===== src/rtl/mock_cu_multi_if.sv =====
// mock_cu_multi_if
// Parallel Channel "B" bus and tag bundle between a channel and a control unit.
//   master : channel side. Drives bus-out and the channel tags, and receives bus-in and the CU tags.
//   slave  : control-unit side. Uses the opposite directions.
interface mock_cu_multi_if;
  logic [7:0] b_bus_out;
  logic       b_operational_out;
  logic       b_hold_out;
  logic       b_select_out;
  logic       b_address_out;
  logic       b_command_out;
  logic       b_service_out;
  logic       b_suppress_out;

  logic [7:0] b_bus_in;
  logic       b_operational_in;
  logic       b_select_in;
  logic       b_address_in;
  logic       b_status_in;
  logic       b_service_in;
  logic       b_request_in;

  modport master (
    output b_bus_out, b_operational_out, b_hold_out, b_select_out,
           b_address_out, b_command_out, b_service_out, b_suppress_out,
    input  b_bus_in, b_operational_in, b_select_in, b_address_in,
           b_status_in, b_service_in, b_request_in
  );

  modport slave (
    input  b_bus_out, b_operational_out, b_hold_out, b_select_out,
           b_address_out, b_command_out, b_service_out, b_suppress_out,
    output b_bus_in, b_operational_in, b_select_in, b_address_in,
           b_status_in, b_service_in, b_request_in
  );
endinterface


===== src/rtl/mock_cu_multi.sv =====
// mock_cu_multi
// Mock control unit on Channel "B". It answers NUM_DEVICES consecutive addresses that start at
// BASE_ADDRESS. For each device it runs initial selection, the command, the data transfer and the
// ending status. Each device has its own busy input and its own sense byte. Selections that this
// unit does not claim are passed on to Channel "A".
// Ports:
//   clk, reset      clock, asynchronous active-high reset
//   b               channel bus/tag bundle (slave modport)
//   a_select_out    select passed on to Channel "A"
//   a_select_in     select returned from Channel "A"; a registered copy drives b_select_in
//   mock_busy       per-device busy
//   mock_limit      bytes per READ/WRITE
//   command         last accepted command
//   device          index of the selected device
//   count           bytes transferred in the current operation (saturating)
//   write_checksum  XOR of the bytes received in the current WRITE
// Optional feature: define MOCK_CU_SHORT_BUSY_EN to answer a busy device with short-busy status
// (0x0A) instead of a full selection.
module mock_cu_multi #(
  parameter logic [7:0] BASE_ADDRESS = 8'h10,
  parameter int         NUM_DEVICES  = 4,
  parameter int         COUNT_WIDTH  = 16
) (
  input  logic                   clk,
  input  logic                   reset,
  mock_cu_multi_if.slave         b,
  output logic                   a_select_out,
  input  logic                   a_select_in,
  input  logic [NUM_DEVICES-1:0] mock_busy,
  input  logic [COUNT_WIDTH-1:0] mock_limit,
  output logic [7:0]             command,
  output logic [3:0]             device,
  output logic [COUNT_WIDTH-1:0] count,
  output logic [7:0]             write_checksum
);

  localparam logic [3:0] ST_IDLE  = 4'd0;
  localparam logic [3:0] ST_SEL   = 4'd1;
  localparam logic [3:0] ST_ADDR  = 4'd2;
  localparam logic [3:0] ST_CMDW  = 4'd3;
  localparam logic [3:0] ST_DEC   = 4'd4;
  localparam logic [3:0] ST_IST   = 4'd5;
  localparam logic [3:0] ST_ISTD  = 4'd6;
  localparam logic [3:0] ST_DATA  = 4'd7;
  localparam logic [3:0] ST_DATW  = 4'd8;
  localparam logic [3:0] ST_STOPW = 4'd9;
  localparam logic [3:0] ST_END   = 4'd10;
  localparam logic [3:0] ST_SBSY  = 4'd11;

  localparam logic [7:0] CMD_TIO   = 8'h00;
  localparam logic [7:0] CMD_WRITE = 8'h01;
  localparam logic [7:0] CMD_READ  = 8'h02;
  localparam logic [7:0] CMD_NOP   = 8'h03;
  localparam logic [7:0] CMD_SENSE = 8'h04;

  logic [3:0]  state;
  logic [7:0]  status;
  logic        select_in_q;
  logic [7:0]  sense [16];
  logic [8:0]  offset;
  logic        in_range;
  logic [15:0] busy_ext;
  logic [7:0]  own_addr;
  logic [7:0]  data_byte;
  logic        unused_bits;

  // The offset is computed in 9 bits, so an address past the block cannot wrap back into it.
  assign offset   = {1'b0, b.b_bus_out} - {1'b0, BASE_ADDRESS};
  assign in_range = (b.b_bus_out >= BASE_ADDRESS) && (offset < 9'(NUM_DEVICES));
  assign busy_ext = 16'(mock_busy);
  assign own_addr = BASE_ADDRESS + {4'h0, device};

  assign b.b_request_in = 1'b0;
  assign b.b_select_in  = select_in_q;
  assign unused_bits    = ^{b.b_hold_out, b.b_suppress_out, offset[8:4]};

  always_comb begin
    data_byte = 8'h00;
    if (command == CMD_READ)
      data_byte = (count[7:0] + 8'd1) ^ {4'h0, device};
    else if (command == CMD_SENSE)
      data_byte = sense[device];
  end

  // The CU tags and bus-in depend only on the state. Reset, or operational-out going low,
  // therefore clears them as soon as the state returns to IDLE.
  always_comb begin
    b.b_bus_in         = 8'h00;
    b.b_operational_in = 1'b0;
    b.b_address_in     = 1'b0;
    b.b_status_in      = 1'b0;
    b.b_service_in     = 1'b0;
    case (state)
      ST_SEL, ST_CMDW, ST_DEC, ST_ISTD, ST_DATW, ST_STOPW:
        b.b_operational_in = 1'b1;
      ST_ADDR: begin
        b.b_operational_in = 1'b1;
        b.b_bus_in         = own_addr;
        b.b_address_in     = 1'b1;
      end
      ST_IST: begin
        b.b_operational_in = 1'b1;
        b.b_bus_in         = status;
        b.b_status_in      = 1'b1;
      end
      ST_DATA: begin
        b.b_operational_in = 1'b1;
        b.b_bus_in         = data_byte;
        b.b_service_in     = 1'b1;
      end
      ST_END: begin
        b.b_operational_in = 1'b1;
        b.b_bus_in         = 8'h30;
        b.b_status_in      = 1'b1;
      end
      ST_SBSY: begin
        b.b_bus_in    = 8'h0A;
        b.b_status_in = 1'b1;
      end
      default: ;
    endcase
  end

  always_ff @(posedge clk or posedge reset) begin
    if (reset) begin
      state          <= ST_IDLE;
      status         <= 8'h00;
      command        <= 8'h00;
      device         <= 4'h0;
      count          <= '0;
      write_checksum <= 8'h00;
      a_select_out   <= 1'b0;
      select_in_q    <= 1'b0;
      for (int i = 0; i < 16; i++) sense[i] <= 8'h00;
    end else begin
      select_in_q  <= a_select_in;
      a_select_out <= 1'b0;
      if (!b.b_operational_out) begin
        state       <= ST_IDLE;
        select_in_q <= 1'b0;
      end else begin
        case (state)
          ST_IDLE: begin
            if (b.b_address_out && b.b_select_out && in_range) begin
              device <= offset[3:0];
`ifdef MOCK_CU_SHORT_BUSY_EN
              state  <= busy_ext[offset[3:0]] ? ST_SBSY : ST_SEL;
`else
              state  <= ST_SEL;
`endif
            end else begin
              a_select_out <= b.b_select_out;
            end
          end
          ST_SEL:   if (!b.b_address_out) state <= ST_ADDR;
          ST_ADDR: begin
            if (b.b_command_out) begin
              command <= b.b_bus_out;
              state   <= ST_CMDW;
            end
          end
          ST_CMDW:  if (!b.b_command_out) state <= ST_DEC;
          // Busy takes priority over any command decode. An unknown command also sets
          // command-reject in the device's sense byte.
          ST_DEC: begin
            state <= ST_IST;
            if (busy_ext[device]) begin
              status <= 8'h08;
            end else begin
              case (command)
                CMD_TIO, CMD_WRITE, CMD_READ, CMD_SENSE: status <= 8'h00;
                CMD_NOP: status <= 8'h30;
                default: begin
                  status        <= 8'h70;
                  sense[device] <= sense[device] | 8'h01;
                end
              endcase
            end
          end
          ST_IST:   if (b.b_service_out) state <= ST_ISTD;
          ST_ISTD: begin
            if (!b.b_service_out) begin
              if (status[3] || (status[4] && status[5]) || command == CMD_TIO) begin
                state <= ST_IDLE;
              end else begin
                count          <= '0;
                write_checksum <= 8'h00;
                if (command != CMD_SENSE && mock_limit == '0)
                  state <= ST_END;
                else
                  state <= ST_DATA;
              end
            end
          end
          // If command-out arrives while service-in is up, the channel is stopping the
          // transfer. The offered byte is then not counted.
          ST_DATA: begin
            if (b.b_command_out) begin
              state <= ST_STOPW;
            end else if (b.b_service_out) begin
              if (count != '1) count <= count + COUNT_WIDTH'(1);
              if (command == CMD_WRITE) write_checksum <= write_checksum ^ b.b_bus_out;
              if (command == CMD_SENSE) sense[device] <= 8'h00;
              state <= ST_DATW;
            end
          end
          ST_DATW: begin
            if (!b.b_service_out)
              state <= (command == CMD_SENSE || count >= mock_limit) ? ST_END : ST_DATA;
          end
          ST_STOPW: if (!b.b_command_out) state <= ST_END;
          ST_END:   if (b.b_service_out) state <= ST_IDLE;
          ST_SBSY:  if (!b.b_address_out) state <= ST_IDLE;
          default:  state <= ST_IDLE;
        endcase
      end
    end
  end

endmodule


===== src/flat_wrapper.sv =====
// flat-port wrapper written by rule: the top's interface ports become plain ports
module mock_cu_multi_flat 
#(
  parameter logic [7:0] BASE_ADDRESS = 8'h10,
  parameter int         NUM_DEVICES  = 4,
  parameter int         COUNT_WIDTH  = 16
)
  (clk, reset, a_select_out, a_select_in, mock_busy, mock_limit, command, device, count, write_checksum, b_b_bus_out, b_b_operational_out, b_b_hold_out, b_b_select_out, b_b_address_out, b_b_command_out, b_b_service_out, b_b_suppress_out, b_b_bus_in, b_b_operational_in, b_b_select_in, b_b_address_in, b_b_status_in, b_b_service_in, b_b_request_in);
  mock_cu_multi_if b_i ();
  input  logic clk;
  input  logic reset;
  output logic a_select_out;
  input  logic a_select_in;
  input  logic [NUM_DEVICES-1:0] mock_busy;
  input  logic [COUNT_WIDTH-1:0] mock_limit;
  output logic [7:0] command;
  output logic [3:0] device;
  output logic [COUNT_WIDTH-1:0] count;
  output logic [7:0] write_checksum;
  input wire logic [$bits(b_i.b_bus_out)-1:0] b_b_bus_out;
  input wire logic [$bits(b_i.b_operational_out)-1:0] b_b_operational_out;
  input wire logic [$bits(b_i.b_hold_out)-1:0] b_b_hold_out;
  input wire logic [$bits(b_i.b_select_out)-1:0] b_b_select_out;
  input wire logic [$bits(b_i.b_address_out)-1:0] b_b_address_out;
  input wire logic [$bits(b_i.b_command_out)-1:0] b_b_command_out;
  input wire logic [$bits(b_i.b_service_out)-1:0] b_b_service_out;
  input wire logic [$bits(b_i.b_suppress_out)-1:0] b_b_suppress_out;
  output wire logic [$bits(b_i.b_bus_in)-1:0] b_b_bus_in;
  output wire logic [$bits(b_i.b_operational_in)-1:0] b_b_operational_in;
  output wire logic [$bits(b_i.b_select_in)-1:0] b_b_select_in;
  output wire logic [$bits(b_i.b_address_in)-1:0] b_b_address_in;
  output wire logic [$bits(b_i.b_status_in)-1:0] b_b_status_in;
  output wire logic [$bits(b_i.b_service_in)-1:0] b_b_service_in;
  output wire logic [$bits(b_i.b_request_in)-1:0] b_b_request_in;
  assign b_i.b_bus_out = b_b_bus_out;
  assign b_i.b_operational_out = b_b_operational_out;
  assign b_i.b_hold_out = b_b_hold_out;
  assign b_i.b_select_out = b_b_select_out;
  assign b_i.b_address_out = b_b_address_out;
  assign b_i.b_command_out = b_b_command_out;
  assign b_i.b_service_out = b_b_service_out;
  assign b_i.b_suppress_out = b_b_suppress_out;
  assign b_b_bus_in = b_i.b_bus_in;
  assign b_b_operational_in = b_i.b_operational_in;
  assign b_b_select_in = b_i.b_select_in;
  assign b_b_address_in = b_i.b_address_in;
  assign b_b_status_in = b_i.b_status_in;
  assign b_b_service_in = b_i.b_service_in;
  assign b_b_request_in = b_i.b_request_in;
  mock_cu_multi #(.BASE_ADDRESS(BASE_ADDRESS), .NUM_DEVICES(NUM_DEVICES), .COUNT_WIDTH(COUNT_WIDTH)) u_core (.clk(clk), .reset(reset), .b(b_i), .a_select_out(a_select_out), .a_select_in(a_select_in), .mock_busy(mock_busy), .mock_limit(mock_limit), .command(command), .device(device), .count(count), .write_checksum(write_checksum));
endmodule

===== config.mk =====
export PLATFORM = asap7
export DESIGN_NAME = mock_cu_multi_flat
export DESIGN_NICKNAME = d
export VERILOG_FILES = /design/src/rtl/mock_cu_multi_if.sv /design/src/rtl/mock_cu_multi.sv /design/src/flat_wrapper.sv
export SDC_FILE = /design/constraint.sdc
export NUM_CORES = 1
export LEC_CHECK = 0
export BUFFER_PORTS_ARGS = -buffer_cell BUFx2_ASAP7_75t_R
export CAP_MARGIN = 20
export CORE_MARGIN = 3
export CORE_UTILIZATION = 38
export CORNER = BC
export DETAILED_ROUTE_END_ITERATION = 7
export PLACE_DENSITY = 0.56
export SETUP_SLACK_MARGIN = 20.0
export SLEW_MARGIN = 30
export SYNTH_ARGS = -nofsm -noshare
export SYNTH_HDL_FRONTEND = slang
export SYNTH_SLANG_ARGS = --single-unit

===== constraint.sdc =====
# times in ps, capacitances in fF
create_clock -name clk -period 753 [get_ports clk]
set_clock_uncertainty 5 [all_clocks]
set_input_delay 112.95 -clock clk [delete_from_list [all_inputs] [get_ports clk]]
set_output_delay 112.95 -clock clk [all_outputs]
set_load 2 [all_outputs]

Word-level counts from Yosys, hierarchy flattened
Cells that the tools add are included.

$add $sub $neg: 4. Multiply operators: 0. Divide/modulo/power cells: 0. $lt $le $gt $ge: 6. Equal/unequal tests: 37. Shifts and indexed selects: 0. Muxes and demuxes: 56. Bitwise logic cells: 5. Reductions and logical operators: 25.

Operators with widths (count): $mux W128 (5); $pmux W128 S2 (1); $and A128 B128 Y128 (1); $bwmux W128 (1); $not A128 Y128 (1); $mux W8 (11); $mux W16 (5); $mux W4 (16); $pmux W4 S12 (1); $pmux W8 S5 (1); $bmux W8 S4 (1); $demux W8 S4 (1); $pmux W16 S2 (1); $ne A3 B3 Y1 const B (9); $reduce_and A7 Y1 (3); $add A16 B1 Y16 const B (1); $eq A4 B3 Y1 const B (4); $eq A4 B4 Y1 const B (4); $eq A8 B2 Y1 const B (2); $ge A16 B16 Y1 (1); $logic_not A16 Y1 (1); $ne A16 B16 Y1 const B (1); $pmux W8 S2 (1); $pmux W7 S2 (1); other kinds (34) (59).

Register bits after elaboration: 178. Bits in latches: 0. RAM bits: 0. Bits in read-only memories: 0. Input port bits: 38. Output and inout bits: 51. Word-level logic and storage cells: 157. Memories kept: 0.

Logic depth before layout (Yosys ltp)
Gate-level depths: netlist (run 1).

Depth after elaboration: 11. Mapped depth: 13. Depth with buffers taken out: 8.

Least setup slack after synthesis (run 1)
Ideal clock, no wire load.

Path kind: reg-to-output. Start point: reg u_core.device[1]. End point: out b_b_bus_in[0]. Arrival: 232.8 ps. Required time: 635.0 ps. Slack: 402.3 ps. Stages on the path, launching flop included: 11. Buffers on the path: 4. Cells stage by stage: DFFASRHQNx1 > BUFx2 > BUFx2 > BUFx2 > BUFx2 > NAND2x1 > OA211x2 > AO21x1 > AO21x1 > AO21x1 > AO21x1.

Longest elaborated chain between the ends: 7.

RTL lines: from (decl) (line mock_cu_multi.sv:32) `output logic [3:0] device,`; from (signal assigned) (line mock_cu_multi.sv:145) `device <= offset[3:0];`; $not A4 Y5 (not written as such) (line mock_cu_multi.sv:82) `data_byte = sense[device];`; $bmux W8 S4 (line mock_cu_multi.sv:82); $mux W8 (not written as such) (2 in a row) (line mock_cu_multi.sv:82); $mux W8 (line mock_cu_multi.sv:81) `else if (command == CMD_SENSE)`; $mux W8 (line mock_cu_multi.sv:79) `if (command == CMD_READ)`; $pmux W8 S5 (line mock_cu_multi.sv:93) `case (state)`; to (decl) (line flat_wrapper.sv:28) `output wire logic [$bits(b_i.b_bus_in)-1:0] b_b_bus_in;`.

No other way between the ends. The select of a mux whose other input is x is not followed.

Final worst setup path (run 1)
Start point: reg u_core.device[1]. End point: out b_b_bus_in[2].

Longest elaborated chain between the ends: 7. Elaborated cells on any way between the ends: 8. Classes of those cells: add/sub (1); mux (6); bitwise (1).

RTL lines (line): $not A4 Y5 (not written as such) (mock_cu_multi.sv:82); $bmux W8 S4 (mock_cu_multi.sv:82); $mux W8 (not written as such) (2 in a row) (mock_cu_multi.sv:82); $mux W8 (mock_cu_multi.sv:81); $mux W8 (mock_cu_multi.sv:79); $pmux W8 S5 (*) (mock_cu_multi.sv:93).

Mark *: on every way between the ends. The rest lies on a longest branch, timed or not. The select of a mux whose other input is x is not followed.

==> flow_summary.yaml, run 1 <==
status:
  status: "complete, no violations"
clocking:
  postCtsSetupBuffers: 0
  cts_resized: 0
  clk_pin_slew_worst_paths_ps: 14
  clockBufferDepth: 2
  cts_buffers: 17
  cts_tree: "built"
  clk_latency_ps: 66
  cts-root-buf: "BUFx4"
  cts_sinks: 173
  postCtsHoldBufs: 0
  h-tree-depth: 4
yosys:
  ys_ff_latch: 173
  async_flop_share: 1.00
  synth_top_cell_area_share: 0.435
  ys_warn_count: 1
  ys_top_cells_by_area: "DFFASRHQNx1 44%, NAND2x1 9.2%, OA21x2 8.5%, AO21x1 5.0%, NOR2x1 3.8%"
  syn_avg_cell_area_um2: 0.138
  yosysTopAreaCell: "DFFASRHQNx1"
  ys_seq_area_frac: 0.435
  synth_flop_cell: "DFFASRHQNx1"
  synthCells: 1094
  ys_types: 46
  syn_area_um2: 151
critical_path:
  crit_slowest_cell: "DFFASRHQNx1"
  crit_end: "b_b_bus_in[2]"
  crit_start: "u_core.device[1]$_DFFE_PP0P_"
  reg2reg_from: "u_core.state[3]$_DFFE_PP0P_"
  rr_worst_depth: 9
  critPathCaptureType: "primary output"
  arrival_ps: 429
  cpPeakStageDelay_ps: 124
  cp_max_fo: 30
  crit_path_start_kind: "flop"
  required_ps: 635
  critical_path.cell_chain: "INVx2 -> NAND2x1 -> NOR2x1 -> OR4x1 -> AND4x1 -> AO21x1 -> BUFx2"
  reg2reg_slack_ps: 326
  r2r-end: "u_core.sense[98]$_DFFE_PP0P_"
  critical_path_class: "flop to primary output"
placement:
  port-buffer-count: 85
  dp_hpwl_um: 2520
  gp_congestion: 0.541
timing:
  slew_viol_final: 0
  max_freq_mhz: 1830
  timing_hold_violations_final: 0
  fin_crit_ps: 547
  slew_headroom: 0.363
  fin_crit_sh: 0.727
  rsz0062_at_grt: "no"
  setup-tns-final_ps: 0
  setup_violations: 0
  worstMarginPinSlew_ps: 204
detailed_routing:
  routed_wl_um: 3720
  vias_per_cell: 7.54
  drt_pass1_iterations: 4
  m2_length_um: 1490
  wire_per_inst_um: 2.58
  drt_iter0_drc: 251
  m3_length_um: 1780
  drc: 0
  route.m4.wl_um: 317
  ant_nets: 0
  vias: 10900
global_routing:
  grt_pass1_vias: 9535
  grt_max_degree: 90
  grt_usage: 0.0656
  grt_pass1_wl_um: 5590
  grt.overflow.total: 0
die:
  die_h_um: 25.9
  core_um2: 386
  rows: 72
  io_pins: 89
  die_area_um2: 672
  start_util: 0.390
  die_w_um: 25.9
pwr:
  combPwrFrac: 0.237
  pwr-share-clk: 0.358
  ir_worst_vdd_uv: 1450
  cellPowerDensity_mw_per_mm2: 5050
  power.leakage_nw: 101
  power_uw: 850
  switchingPower_uw: 295
  pwr-share-seq: 0.405
  sw_frac_of_total: 0.347
  intPower_uw: 554
finish:
  diodes: 0
  final_cell_mix: "173 x DFFASRHQNx1, 173 x TIEHIx1, 158 x NAND2x1"
  area_growth_pct: 11.7
  nets: 1325
  layout-drive-gt1-share: 0.277
run:
  max_cap_viol_count: 0
min_path:
  worst_hold_path_type: "flop to flop"
power by group through the flow:
stage          combinational [mW]  clock, mW  sequential (mW)
2_1_floorplan               0.179          0            0.341
3_3_place_gp                0.201          0            0.352
3_5_place_dp                0.203          0            0.351
4_1_cts                     0.203      0.309            0.344
5_1_grt                     0.213      0.319            0.346
6_report                    0.202      0.304            0.344
routing by layer:
| layer | track usage | vias up | part of all wire |
|---|---|---|---|
| M2 | 0.155 | 6298 | 0.40 |
| M4 | 0.0206 | 116 | 0.085 |
| M1 | - | 3938 | - |
| M3 | 0.126 | 532 | 0.48 |
| M7 | 0 | - | 0 |
| M5 | 0.0187 | 2 | 0.035 |
| M6 | 0 | 0 | 0 |
state kept, by name, summed over array words and instances (netlist names):
name	cells
u_core.count	16
u_core.write_checksum	8
u_core.state	4
u_core.b.b_select_in	1
u_core.command	8
u_core.a_select_out	1
u_core.sense	128
u_core.status	3
u_core.device	4
layout make-up:
class                   instances  area, um^2
clock buffers                  20        3.85
clock inverters                12        2.06
inverters                      93        4.21
repair buffers                 93        7.42
fillers                      1979         218
multi-input cells             735        73.5
tie cells                     174        7.61
well taps                     144        4.20
flip-flops and latches        173        65.6
worst max-delay path, delay by kind of cell, from the launching register on:
kind | cells | cell delay, ps
flops | 1 | 124
simple gates | 4 | 148
compound gates | 1 | 16
buf+inv | 2 | 68
kinds of logic after synthesis:
logic type | after synthesis | synth area share
fa+ha+maj | 2 | 0.00174
simple gates | 389 | 0.235
buf+inv | 184 | 0.0768
other cells | 2 | 0.000580
xor+xnor | 17 | 0.0181
compound gates | 327 | 0.232
flops | 173 | 0.435
stage by stage:
stage,setup slack (ps),hold WS (ps),utilization,cells,instance area [um^2]
floorplan,309,36.5,-,1266,158
global placement,278,40.6,0.419,1410,162
detailed placement,276,40.0,0.421,1412,163
CTS,204,40.8,0.436,1444,168
global route,191,42.7,0.436,1444,168
finish,206,41.1,0.436,1444,168
how the worst min path moves through the flow:
stage                                       from                            to  slack (ps)  depth (start not counted)
detailed placement  u_core.status[3]$_DFFE_PP0P_  u_core.status[3]$_DFFE_PP0P_          40                          1
finish              u_core.status[3]$_DFFE_PP0P_  u_core.status[3]$_DFFE_PP0P_          41                          1
CTS                 u_core.status[3]$_DFFE_PP0P_  u_core.status[3]$_DFFE_PP0P_          41                          1
floorplan           u_core.status[3]$_DFFE_PP0P_  u_core.status[3]$_DFFE_PP0P_          36                          1
global placement    u_core.status[3]$_DFFE_PP0P_  u_core.status[3]$_DFFE_PP0P_          41                          1
global route        u_core.status[3]$_DFFE_PP0P_  u_core.status[3]$_DFFE_PP0P_          43                          1
synth_stat cells (2+ instances only):
master       instances
OAI21x1              8
OR3x1               42
NOR2x1              66
AO32x1               4
AOI22x1              3
OA211x2             40
AND3x1              29
XNOR2x2             11
OA22x2               2
INVx1               90
AOI211x1             2
OR5x1                4
BUFx6f               7
DFFASRHQNx1        173
BUFx3                8
AO21x1              86
MAJx2                2
BUFx4f               3
OA21x2             126
OAI22x1             22
AO22x1               6
BUFx2               73
AOI21x1             20
AND2x2              24
AO221x1              4
AND4x1              16
OR4x1               28
OR2x2               11
NAND2x1            158
NAND2x2              2
AND5x1               4
XOR2x2               6
Note: power is estimated with default switching activity, not from simulation.
==> inputs of run 2 (changes only) <==
==> constraint.sdc (replaced) <==
# times in ps, capacitances in fF
create_clock -name clk -period 520 [get_ports clk]
set_clock_uncertainty 5 [all_clocks]
set_input_delay 78 -clock clk [delete_from_list [all_inputs] [get_ports clk]]
set_output_delay 78 -clock clk [all_outputs]
set_load 2 [all_outputs]
==> run 2 against run 1 <==
Against the previous run: count of clock-buffer cells in the layout shrank 3; combinational power grew 49%; critical path depth grew 1.
==> flow_summary.yaml, run 2 (same netlist as run 1, synthesis figures left out) <==
status:
  status: "complete, no violations"
timing:
  fin_crit_sh: 0.899
  setup_violations: 0
  worstMarginPinSlew_ps: 145
  whs_ps: 16.4
  slew_headroom: 0.547
  max_freq_mhz: 2140
  rsz0062_at_grt: "no"
  fin_crit_ps: 468
  timing_hold_violations_final: 0
  setup-tns-final_ps: 0
  slew_viol_final: 0
global_routing:
  gr-usage-m3: 0.123
  grt_usage: 0.0643
  m2_usage: 0.152
  gr-max-usage-layer: "M2"
  grt_pass1_vias: 9283
  use_m4: 0.0204
  grt.overflow.total: 0
  grt_max_degree: 102
  grt_pass1_wl_um: 5470
finish:
  top_register: "u_core.sense"
  multi_input_area_um2: 73.5
  largest_reg_flops: 128
  utilization: 0.439
  fillers: 1969
  nets: 1326
  diodes: 0
  register_area_um2: 65.6
  final_cell_mix: "173 x DFFASRHQNx1, 173 x TIEHIx1, 158 x NAND2x1"
  reg.largest.list: "u_core.sense x128, u_core.count x16"
  area_growth_pct: 12.6
  layout-drive-gt1-share: 0.277
clocking:
  h-tree-depth: 4
  cts_sinks: 173
  clk_pin_slew_worst_paths_ps: 16
  clockBufferDepth: 2
  clk_latency_ps: 67
  cts_resized: 0
  cts_tree: "built"
  postCtsHoldBufs: 0
  postCtsSetupBuffers: 0
  cts_buffers: 17
  cts-root-buf: "BUFx4"
detailed_routing:
  vias_per_cell: 7.54
  route.m4.wl_um: 325
  m2_length_um: 1480
  routed_wl_um: 3660
  drc: 0
  drt_iter0_drc: 272
  m3_length_um: 1730
  ant_nets: 0
  vias: 10900
  drt_pass1_iterations: 4
  wire_per_inst_um: 2.53
critical_path:
  critPathCaptureType: "primary output"
  crit_start: "u_core.device[0]$_DFFE_PP0P_"
  reg2reg_from: "u_core.state[3]$_DFFE_PP0P_"
  cp_max_fo: 29
  required_ps: 437
  crit_path_start_kind: "flop"
  arrival_ps: 385
  critical_path_class: "flop to primary output"
die:
  core_um2: 386
  die_h_um: 25.9
  rows: 72
  io_pins: 89
  die_area_um2: 672
  start_util: 0.390
  die_w_um: 25.9
pwr:
  switchingPower_uw: 450
  sw_frac_of_total: 0.363
  pwr-share-seq: 0.394
  intPower_uw: 789
  pwr-share-clk: 0.364
  cellPowerDensity_mw_per_mm2: 7300
  power.leakage_nw: 101
  ir_worst_vdd_uv: 3020
  combPwrFrac: 0.242
min_path:
  worst_hold_path_type: "primary input to async pin"
placement:
  gp_congestion: 0.548
  dp_hpwl_um: 2510
  port-buffer-count: 85
run:
  max_cap_viol_count: 0
run 2: cell types whose count changed in the layout (fill, tap and decap cells not counted), sizes merged:
cell / previous run / this run
BUF: 113 / 111
INV: 101 / 97
CKINVDC: 4 / 11
run 2: layout make-up:
class | instances | area share
sequential | 173 | 0.386
clock inverter | 15 | 0.0238
timing repair buffer | 94 | 0.0429
tap | 144 | 0.0247
inverter | 93 | 0.0248
tie | 174 | 0.0448
multi-input combinational | 735 | 0.433
clock buffer | 17 | 0.0198
run 2: power by group through the flow:
stage	registers [mW]	clock network, mW	logic (mW)
3_5_place_dp	0.500	0	0.300
2_1_floorplan	0.493	0	0.259
6_report	0.488	0.451	0.300
4_1_cts	0.489	0.457	0.301
5_1_grt	0.491	0.474	0.317
3_3_place_gp	0.500	0	0.299
run 2: worst paths after layout:
path,slack (ps),cells past startpoint,endpoint
max reg2reg,123,8,u_core.count[7]$_DFFE_PP0P_
min,16,2,u_core.write_checksum[7]$_DFFE_PP0P_
max,52,8,b_b_bus_in[4]
min in group clk,17,2,u_core.b.b_select_in$_DFF_PP0_
max in group asynchronous,381,4,u_core.count[10]$_DFFE_PP0P_
min reg2reg,40,1,u_core.status[3]$_DFFE_PP0P_
run 2: stage by stage:
step | total power [mW] | worst slack, ps | std cells | cell area, um^2
after CTS | 1.25 | 41.0 | 1444 | 169
after global placement | 0.799 | 116 | 1412 | 162
after global routing | 1.28 | 28.4 | 1445 | 170
after detailed placement | 0.800 | 115 | 1412 | 162
final | 1.24 | 52.3 | 1445 | 170
after floorplan | 0.752 | 111 | 1266 | 158
run 2: critical path: stages, from the launching register on:
cell         delay (ps)
DFFASRHQNx1          40
BUFx3                30
INVx1                64
NAND2x2              72
NOR2x1               16
OR4x1                28
AND3x1               17
AO221x1              24
BUFx2                17
run 2: layer usage:
layer	up-vias	part of all wire
M3	573	0.47
M4	100	0.089
M1	3940	-
M6	0	0
M2	6284	0.40
M5	4	0.034
M7	-	0
==> inputs of run 3 (changes only) <==
--- a/config.mk
+++ b/config.mk
@@ -5,13 +5,15 @@
 export SDC_FILE = /design/constraint.sdc
 export NUM_CORES = 1
 export LEC_CHECK = 0
+export ABC_AREA = 1
 export BUFFER_PORTS_ARGS = -buffer_cell BUFx2_ASAP7_75t_R
 export CAP_MARGIN = 20
 export CORE_MARGIN = 3
 export CORE_UTILIZATION = 38
 export CORNER = BC
+export CTS_CLUSTER_DIAMETER = 25
 export DETAILED_ROUTE_END_ITERATION = 7
-export PLACE_DENSITY = 0.56
+export PLACE_DENSITY = 0.55
 export SETUP_SLACK_MARGIN = 20.0
 export SLEW_MARGIN = 30
 export SYNTH_ARGS = -nofsm -noshare
==> run 3 against run 2 <==
Against the previous run: non-clock buffer count up 5; wire length up 27%; total power up 3.7%; sequential power down 21%; via count up 19%; die area up 18%; utilization down 1.2 points; largest power group is now clock.
==> flow_summary.yaml, run 3 <==
timing:
  whs_ps: 19.7
  max_freq_mhz: 2080
  slew_headroom: 0.417
  worstMarginPinSlew_ps: 186
  slew_viol_final: 0
  setup-tns-final_ps: 0
  timing_hold_violations_final: 0
  fin_crit_ps: 481
  rsz0062_at_grt: "no"
  setup_violations: 0
  fin_crit_sh: 0.925
pwr:
  switchingPower_uw: 471
  combPwrFrac: 0.233
  pwr-share-seq: 0.301
  ir_worst_vdd_uv: 2960
  intPower_uw: 814
  cellPowerDensity_mw_per_mm2: 6220
  power.leakage_nw: 111
  power_mw: 1.29
  sw_frac_of_total: 0.367
  pwr-share-clk: 0.465
yosys:
  synth.most_common_cell: "INVx1"
  synth_common_cells: "207 x INVx1, 180 x NOR2x1, 173 x DFFASRHQNx1, 149 x OAI21x1, 125 x NAND2x1"
  ys_warn_count: 1
  synth-adder-area-share: 0.00211
  ys_types: 38
  synth_flop_cell: "DFFASRHQNx1"
  ys_ff_latch: 173
  syn_avg_cell_area_um2: 0.131
  synth_top_cell_area_share: 0.352
  syn_area_um2: 186
  yosys.area_share.simple: 0.285
  ys_top_cells_by_area: "DFFASRHQNx1 35%, OAI21x1 9.3%, NOR2x1 8.5%, AOI21x1 7.3%, NAND2x1 5.9%"
  synth-compound-area-share: 0.244
  synthCells: 1417
  synth_xor_area_frac: 0.0250
  async_flop_share: 1.00
  ys_seq_area_frac: 0.352
  yosysTopAreaCell: "DFFASRHQNx1"
  synth_comb_area_leader: "simple AND/OR/NAND/NOR gates"
finish:
  area_growth_pct: 10.9
  largest_reg_flops: 128
  diodes: 0
  top_register: "u_core.sense"
  layout-drive-gt1-share: 0.168
  final_cell_mix: "206 x INVx1, 180 x NOR2x1, 173 x DFFASRHQNx1, 173 x TIEHIx1, 149 x OAI21x1"
  final_common_cell: "INVx1"
  nets: 1667
  reg.largest.list: "u_core.sense x128, u_core.count x16"
  fillers: 2493
  instances_no_fill: 1804
  utilization: 0.427
clocking:
  clk_latency_ps: 65
  cts_buffers: 17
  cts_sinks: 173
  clk_pin_slew_worst_paths_ps: 11
  clockBufferDepth: 2
  cts-root-buf: "BUFx8"
  h-tree-depth: 4
  postCtsSetupBuffers: 0
  cts_resized: 0
  cts_tree: "built"
  postCtsHoldBufs: 0
critical_path:
  cpPeakStageDelay_ps: 68
  crit_path_start_kind: "flop"
  crit_slowest_cell: "DFFASRHQNx1"
  cp_max_fo: 34
  crit_cells: 9
  critical_path_class: "flop to primary output"
  required_ps: 437
  crit_family: "simple AND/OR/NAND/NOR gates"
  arrival_ps: 398
  rr_worst_depth: 10
  critical_path.cell_chain: "NAND2x2 -> INVx2 -> AO21x1 -> INVx1 -> NAND3x1 -> NAND2x1 -> NOR2x1 -> AO221x1 -> BUFx2"
  crit_buf_inv: 3
  critPathCaptureType: "primary output"
placement:
  place_inst: 1772
  port-buffer-count: 85
  gp_congestion: 0.555
  dp_hpwl_um: 3340
global_routing:
  grt_usage: 0.0709
  grt_max_degree: 99
  grt.overflow.total: 0
  grt_pass1_vias: 11900
  grt_pass1_wl_um: 6970
detailed_routing:
  routed_wl_um: 4660
  vias_per_cell: 7.18
  vias: 12900
  drt_iter0_drc: 255
  ant_nets: 0
  drc: 0
  wire_per_inst_um: 2.58
  drt_pass1_iterations: 4
die:
  die_h_um: 28.1
  core_um2: 483
  rows: 81
  start_util: 0.386
  io_pins: 89
  die_area_um2: 792
  die_w_um: 28.1
status:
  status: "complete, no violations"
min_path:
  worst_hold_path_type: "primary input to flop"
  holdPathStages: 2
run:
  max_cap_viol_count: 0
run 3: final timing paths:
kind / startpoint / to / slack [ps]
setup / recovery: u_core.device[0]$_DFFE_PP0P_ / b_b_bus_in[4] / 39
hold reg to reg: u_core.sense[80]$_DFFE_PP0P_ / u_core.sense[80]$_DFFE_PP0P_ / 41
setup reg to reg: u_core.state[1]$_DFFE_PP0P_ / u_core.sense[78]$_DFFE_PP0P_ / 58
hold / removal: a_select_in / u_core.b.b_select_in$_DFF_PP0_ / 20
min in group asynchronous: reset / u_core.count[9]$_DFFE_PP0P_ / 25
max in group asynchronous: reset / u_core.sense[20]$_DFFE_PP0P_ / 356
run 3: worst register-to-register path, stage by stage, from the launching register on:
cell and delay, ps:
DFFASRHQNx1 61, NOR2x1 42, AND2x2 55, INVx4 38, NOR2x2 42, INVx2 10
AOI21x1 41, NAND2x2 13, BUFx3 50, OR2x2 70, OAI21x1 16
run 3: cell type report:
class	instances	area, um^2	share of cell area
Tap cell	162	4.72	0.0229
Sequential cell	173	65.6	0.318
Tie cell	174	7.61	0.0369
Clock inverter	9	0.889	0.00431
Clock buffer	23	6.37	0.0309
Multi-Input combinational cell	940	104	0.502
Inverter	224	10.1	0.0491
Timing Repair Buffer	99	7.54	0.0365
run 3: layer usage:
metal	track usage	wire [um]	vias up	part of all wire
M1	-	-	4834	-
M2	0.157	1760	7428	0.38
M3	0.141	2300	617	0.49
M4	0.0301	493	65	0.11
M5	0.0172	110	0	0.024
M6	0	0	0	0
M7	0	0	-	0
run 3: cell families (layout without fill, tap and decap cells):
family	Yosys count	after routing
compound gates	391	391
xor+xnor	29	29
other cells	2	174
simple gates	517	517
buf+inv	302	355
flops	173	173
fa+ha+maj	3	3
run 3: power groups by stage:
stage	sequential, mW	clock [mW]	combinational [mW]
2_1_floorplan	0.391	0	0.242
3_3_place_gp	0.394	0	0.299
3_5_place_dp	0.395	0	0.299
4_1_cts	0.388	0.607	0.300
5_1_grt	0.389	0.623	0.315
6_report	0.387	0.598	0.300
run 3: per-stage QoR:
stage / setup slack, ps / instance area [um^2]
after floorplan: 111 / 194
after global placement: 80.9 / 199
after detailed placement: 77.4 / 199
after CTS: 36.6 / 206
after global routing: 21.9 / 206
final: 39.2 / 206
